<file path="src/rtl/wb_pkg.sv">
// Shared constants for the write-back stage: result-select codes, load funct3 codes, default width.
package wb_pkg;

    localparam int DEFAULT_XLEN = 32;

    localparam logic [1:0] RES_ALU  = 2'd0;
    localparam logic [1:0] RES_LOAD = 2'd1;
    localparam logic [1:0] RES_PC4  = 2'd2;
    localparam logic [1:0] RES_IMM  = 2'd3;

    localparam logic [2:0] F3_LB  = 3'b000;
    localparam logic [2:0] F3_LH  = 3'b001;
    localparam logic [2:0] F3_LW  = 3'b010;
    localparam logic [2:0] F3_LBU = 3'b100;
    localparam logic [2:0] F3_LHU = 3'b101;

endpackage

</file>
<file path="src/rtl/load_extend.sv">
// Combinational load aligner: picks byte/half/word from the raw memory word and sign/zero extends it.
module load_extend
    import wb_pkg::*;
#(
    parameter int XLEN = DEFAULT_XLEN
) (
    input  logic [XLEN-1:0] word_i,
    input  logic [1:0]      offset_i,
    input  logic [2:0]      funct3_i,
    output logic [XLEN-1:0] data_o
);

    logic [7:0]  byte_sel;
    logic [15:0] half_sel;

    always_comb begin
        case (offset_i)
            2'd0:    byte_sel = word_i[7:0];
            2'd1:    byte_sel = word_i[15:8];
            2'd2:    byte_sel = word_i[23:16];
            default: byte_sel = word_i[31:24];
        endcase
        // offset bit 0 is ignored for halves; misaligned halves never reach this stage
        half_sel = offset_i[1] ? word_i[31:16] : word_i[15:0];
    end

    always_comb begin
        case (funct3_i)
            F3_LB:   data_o = {{(XLEN-8){byte_sel[7]}}, byte_sel};
            F3_LH:   data_o = {{(XLEN-16){half_sel[15]}}, half_sel};
            F3_LBU:  data_o = {{(XLEN-8){1'b0}}, byte_sel};
            F3_LHU:  data_o = {{(XLEN-16){1'b0}}, half_sel};
            F3_LW:   data_o = word_i;
            default: data_o = word_i;
        endcase
    end

endmodule

</file>
<file path="src/rtl/wb_pipe.sv">
// M->W pipeline register with result select and load extension; one cycle M->W, StallW holds, FlushW kills.
// Optional retired-instruction counter InstRetW is built when WB_INSTRET_EN is defined.
module wb_pipe
    import wb_pkg::*;
#(
    parameter int XLEN    = DEFAULT_XLEN,
    parameter int NUM_SRC = 4,
    parameter int RA_W    = 5
) (
    input  logic                       clk,
    input  logic                       reset,
    input  logic                       StallW,
    input  logic                       FlushW,
    input  logic                       ValidM,
    input  logic                       RegWriteM,
    input  logic [RA_W-1:0]            RdM,
    input  logic [$clog2(NUM_SRC)-1:0] ResultSrcM,
    input  logic [2:0]                 Funct3M,
    input  logic [XLEN-1:0]            ALUResultM,
    input  logic [XLEN-1:0]            ReadDataM,
    input  logic [XLEN-1:0]            PCPlus4M,
    input  logic [XLEN-1:0]            ImmExtM,
    output logic [XLEN-1:0]            ResultW,
    output logic [RA_W-1:0]            RdW,
    output logic                       RegWriteW,
    output logic                       ValidW
`ifdef WB_INSTRET_EN
    ,
    output logic [63:0]                InstRetW
`endif
);

    localparam int SRC_W = $clog2(NUM_SRC);

    typedef struct packed {
        logic             valid;
        logic             regwrite;
        logic [RA_W-1:0]  rd;
        logic [SRC_W-1:0] src;
        logic [2:0]       funct3;
        logic [XLEN-1:0]  alu;
        logic [XLEN-1:0]  rdata;
        logic [XLEN-1:0]  pc4;
        logic [XLEN-1:0]  imm;
    } wreg_t;

    wreg_t           w_q, w_d;
    logic [XLEN-1:0] load_val;

    // Flush wins over stall; a flushed slot is fully zeroed so every field reads 0.
    always_comb begin
        w_d = w_q;
        if (FlushW) begin
            w_d = '0;
        end else if (!StallW) begin
            w_d.valid    = ValidM;
            w_d.regwrite = RegWriteM & ValidM & (RdM != '0);
            w_d.rd       = RdM;
            w_d.src      = ResultSrcM;
            w_d.funct3   = Funct3M;
            w_d.alu      = ALUResultM;
            w_d.rdata    = ReadDataM;
            w_d.pc4      = PCPlus4M;
            w_d.imm      = ImmExtM;
        end
    end

    always_ff @(posedge clk or posedge reset) begin
        if (reset) begin
            w_q <= '0;
        end else begin
            w_q <= w_d;
        end
    end

    load_extend #(
        .XLEN(XLEN)
    ) u_load_extend (
        .word_i  (w_q.rdata),
        .offset_i(w_q.alu[1:0]),
        .funct3_i(w_q.funct3),
        .data_o  (load_val)
    );

    // Unimplemented selects return 0 rather than X.
    always_comb begin
        ResultW = '0;
        case (w_q.src)
            RES_ALU:  ResultW = w_q.alu;
            RES_LOAD: ResultW = load_val;
            RES_PC4:  ResultW = w_q.pc4;
            RES_IMM:  ResultW = (NUM_SRC > 3) ? w_q.imm : '0;
            default:  ResultW = '0;
        endcase
    end

    assign RdW       = w_q.rd;
    assign RegWriteW = w_q.regwrite;
    assign ValidW    = w_q.valid;

`ifdef WB_INSTRET_EN
    logic [63:0] instret_q, instret_d;

    // Counts the instruction leaving W, so a flush of the incoming slot does not cancel it.
    always_comb begin
        instret_d = instret_q;
        if (w_q.valid && !StallW) begin
            instret_d = instret_q + 64'd1;
        end
    end

    always_ff @(posedge clk or posedge reset) begin
        if (reset) begin
            instret_q <= '0;
        end else begin
            instret_q <= instret_d;
        end
    end

    assign InstRetW = instret_q;
`endif

endmodule

</file>
<file path="config.mk">
export PLATFORM = ihp-sg13g2
export DESIGN_NAME = wb_pipe
export DESIGN_NICKNAME = d
export VERILOG_FILES = /design/src/rtl/wb_pkg.sv /design/src/rtl/load_extend.sv /design/src/rtl/wb_pipe.sv
export SDC_FILE = /design/constraint.sdc
export NUM_CORES = 1
export LEC_CHECK = 0
export ABC_AREA = 1
export BUFFER_PORTS_ARGS = -buffer_cell sg13g2_buf_2
export CAP_MARGIN = 40
export CORE_ASPECT_RATIO = 2
export CORE_MARGIN = 20
export CORE_UTILIZATION = 35
export DETAILED_ROUTE_END_ITERATION = 10
export HOLD_SLACK_MARGIN = 0.1
export SETUP_SLACK_MARGIN = 0.4
export SYNTH_ARGS = -nofsm -noshare
export SYNTH_HDL_FRONTEND = slang
export SYNTH_SLANG_ARGS = --single-unit
export TNS_END_PERCENT = 50
</file>
<file path="constraint.sdc">
create_clock -name clk -period 3.87 [get_ports clk]
set_clock_uncertainty 0.2 [all_clocks]
set_input_delay 0.387 -clock clk [delete_from_list [all_inputs] [get_ports clk]]
set_output_delay 0.387 -clock clk [all_outputs]
set_load 0.02 [all_outputs]
</file>
Word-level counts from Yosys, hierarchy flattened --
Cells that the tools add are included.
Word-level totals: register bits 140, bits in latches 0, memory bits (writable) 0, memory bits (read-only) 0, bits of input ports 144, word-level logic and storage cells 30, memories 0
Operators by class: add/sub/neg operators 0, multipliers 0, div/mod/pow operators 0, order comparisons 0, eq/ne operators 9, shifts and indexed selects 0, muxes and demuxes 6, bitwise logic cells 2, reductions and logical operators 4
Operators with widths (count):
- $mux 140 | 2
- $pmux 32 s4 | 2
- $pmux 8 s3 | 1
- $mux 16 | 1
- $eq 2x2->1 const B | 3
- $eq 3x3->1 const B | 2
- $reduce_bool 5->1 | 1
- $eq 2x1->1 const B | 2
- $logic_not 2->1 | 2
- $eq 3x1->1 const B | 1
- $logic_not 3->1 | 1
- $and 1x1->1 | 2
- $ne 2x1->1 const B | 1

Longest topological paths before layout --
word-level depth 4, mapped depth 11

Modules after synthesis --
From an unflattened synthesis, not the netlist that was laid out.
Second synthesis, totals: cell total of the unflattened synthesis 932, area total of the unflattened synthesis 13650.7 um2
By module, submodules not included:
- wb_pipe | instances 1, cells each 764, area an instance 12242.9 um2, sequential area each 6858.4 um2
- load_extend | instances 1, cells each 168, area an instance 1407.8 um2, sequential area each 0.0 um2

Least setup slack after synthesis --
OpenSTA, ideal clock, no wires.
kind flip-flop to output port, start point register w_q[97] (netlist name), end point output port ResultW[12], arrival 0.944 ns, required time 3.283 ns, slack 2.339 ns, stages on the path, launching flop included 12, cell sequence dfrbpq_1 -> buf_8 -> nand2_1 -> nor2b_1 -> nor2_1 -> nand2_1 -> nand3_1 -> buf_4 -> buf_8 -> nand2_1 -> nand2_1 -> nand3_1
On the way: longest elaborated chain between the ends 4, elaborated cells between the ends (all ways) 7
Ends and longest elaborated chain:
- from (decl) | line wb_pipe.sv:47 | wreg_t w_q, w_d;
- from (signal assigned) | line wb_pipe.sv:72 | w_q <= w_d;
- $eq 2x2->1, or another cell as far along | line load_extend.sv:17 | case (offset_i)
- $pmux 8 s3 | line load_extend.sv:17
- $pmux 32 s4 (*) | line load_extend.sv:28 | case (funct3_i)
- $pmux 32 s4 (*) | line wb_pipe.sv:88 | case (w_q.src)
- to (decl) | line wb_pipe.sv:23 | output logic [XLEN-1:0] ResultW,
Every way passes the cells marked *; elsewhere a longest branch is shown, timed or not.

Worst setup path in the final report --
start point register w_q[97] (netlist name), end point output port ResultW[24]
Same word-level chain as after synthesis.

==> flow_metrics.tcl <==
set metrics [dict create \
    place.gp.congestion 0.533 \
    p_leak_nw 1250 \
    drv_fanout 1 \
    cts_tree "done" \
    crit_path_start_kind "register" \
    avgSynthCellArea_um2 14.5 \
    failed_checks "fanout limit" \
    grt_start_max_net_pins 17 \
    drt.antenna.violating_nets 0 \
    io_buffers 182 \
    synth_most_common_cell "nand3_1" \
    clkTransAtPathRegs_ns 0.03 \
    worst_slew_pin_slew_ns 0.299 \
    grt_pass1_wl_um 55100 \
    ys_types 23 \
    yosys-top-cells-count "nand3_1, o21ai_1, inv_1" \
    fmaxAchievable_ghz 0.413 \
    area_growth_pct 45.0 \
    period_minus_slack_ns 2.42 \
    vias 7731 \
    hold_path.class "reg2reg" \
    fp-row-count 71 \
    cts_setup_buffers 0 \
    dp_hpwl_um 28900 \
    setup_ws_ns 1.45 \
    syn-num-nets 1052 \
    critPathCaptureType "primary output" \
    yosysWarnings 1 \
    synth_top_area_share_pct 52.2 \
    ir_drop_mv 3.46 \
    critPathKind "reg2out" \
    setup_viol 0 \
    seqCellArea_um2 6860 \
    drive_gt1_share_pct 17.6 \
    cts_root_buf "buf_8" \
    clk_latency_ns 0.37 \
    cp_max_fo 8 \
    drc 0 \
    cp.required_ns 3.28 \
    antenna_found_initial 0 \
    synthTopCellsByArea "dfrbpq_1, nand3_1, o21ai_1, nand2_1, inv_1" \
    core-area_um2 36700 \
    routedWlPerCell_um 27.6 \
    antenna_cells 0 \
    dieWidth_um 177 \
    ys_ff_latch 140 \
    drtIter0Drc 549 \
    finalCritPeriodShare_pct 62.5 \
    clock_sinks 140 \
    htree_levels 5 \
    dieArea_um2 55600 \
    pwr_density_cell_nw_per_um2 224 \
    worstPathArrival_ns 1.83 \
    num-fill-cells 2078 \
    grtUsageTotal_pct 8.97 \
    cts_resized 0 \
    grt-ovfl-total 0 \
    io_pins 183 \
    ys_seq_area_share_pct 52.2 \
    finalMaxSlewViolations 0 \
    hold_violations 0 \
    start_util_pct 35.8 \
    max_slew_margin_pct 88.1 \
    cts_inserted_buffers 49 \
    place_ws_ns 1.76 \
    multiInputGateArea_um2 4830 \
    drt_pre_antenna_iters 4 \
    finalCoreUtilization_pct 51.9 \
    vias_per_cell 5.74 \
    status "finished with violations" \
    finalNetCount 1482 \
    cap_viol_max_count 0 \
    finalSetupTns_ns 0 \
    rsz0062_at_grt "false" \
    syn-cell-area_um2 13100 \
    cts_buffer_depth 3 \
    syn-instance-count 908 \
    routed_wl_um 37200 \
    holdWs_ns 0.0955 \
    tapCellCount 0 \
    ys.flop_type "dfrbpq_1" \
    synth_top_area_cell "dfrbpq_1" \
    die_h_um 314 \
    first_global_vias 7999 \
]
-- cell families (layout without fill, tap and decap cells) --
kind of cell	Yosys count	after routing	synth area share, %
simple gates	340	340	21.6
buf+inv	225	665	11.1
compound gates	202	202	15.0
flops	140	140	52.2
xor+xnor	1	1	0.110
-- stage by stage --
stage               cells  power [W]  instance area, um2
floorplan             908    0.00229               13100
detailed placement   1137    0.00243               15000
CTS                  1348    0.00429               19100
finish               1348    0.00428               19100
global placement     1137    0.00243               15000
global route         1348    0.00441               19100
-- area by class of cell --
cell class              count  area share, %
clock inverters            12          0.343
clock buffers              49           7.89
multi-input cells         543           25.3
flip-flops and latches    140           36.0
inverters                 149           4.26
repair buffers            455           26.2
-- cell usage in the layout, fill, tap and decap left out, drive strengths merged --
cell type    Yosys  final
inv            149    161
nor2b            2      2
nand2b           3      3
a221oi          20     20
a22oi           20     20
xor2             1      1
nor2            32     32
nand4            7      7
dlygate4sd3      0    150
and2             1      1
nand3          174    174
nand2          119    119
o21ai          160    160
nor3             1      1
a21oi            2      2
nor4             1      1
buf             76    354
dfrbpq         140    140
-- critical path, stage by stage, from the launching register on --
cell and delay (ns):
dfrbpq_1 0.22, buf_1 0.19, xor2_1 0.20, nand2_2 0.08, nand2_1 0.04, nand3_1 0.18
buf_1 0.20, nand3_1 0.07, nand2_1 0.09, nand2_1 0.07, buf_2 0.11
-- power by group --
group          internal (W)  switching, W
sequential          0.00205     0.0000299
combinational      0.000203      0.000223
clock               0.00123      0.000535
-- registers in the layout, summed over array words and instances, names as in the netlist --
register / cells
RdW: 5
RegWriteW: 1
ValidW: 1
w_q: 133
-- repair_timing --
action,CTS,global route
endpoints found under the setup margin,0,0
endpoints found under the hold margin,140,0
hold buffers,150,0
-- final timing paths --
path / from / endpoint / slack [ns] / depth (start not counted)
min in group asynchronous: reset / w_q[25]$_DFFE_PP0P_ / 0.21 / 2
max: w_q[97]$_DFFE_PP0P_ / ResultW[24] / 1.45 / 10
max reg2reg: RegWriteW$_DFFE_PP0P_ / RegWriteW$_DFFE_PP0P_ / 2.81 / 3
min: w_q[10]$_DFFE_PP0P_ / w_q[10]$_DFFE_PP0P_ / 0.1 / 2
max in group asynchronous: reset / w_q[77]$_DFFE_PP0P_ / 2.46 / 5
min reg2reg: w_q[10]$_DFFE_PP0P_ / w_q[10]$_DFFE_PP0P_ / 0.1 / 2
-- per-layer routing --
metal   wire length, um  share of wire, %  up-vias  track usage (%)
Metal5                0                 0        -                0
Metal4             1810               4.9        0            0.332
Metal3            15400                42      237             12.6
Metal2            19900                54     3493             24.3
Metal1                -                 -     4001                -
Note: power is estimated with default switching activity, not from simulation.
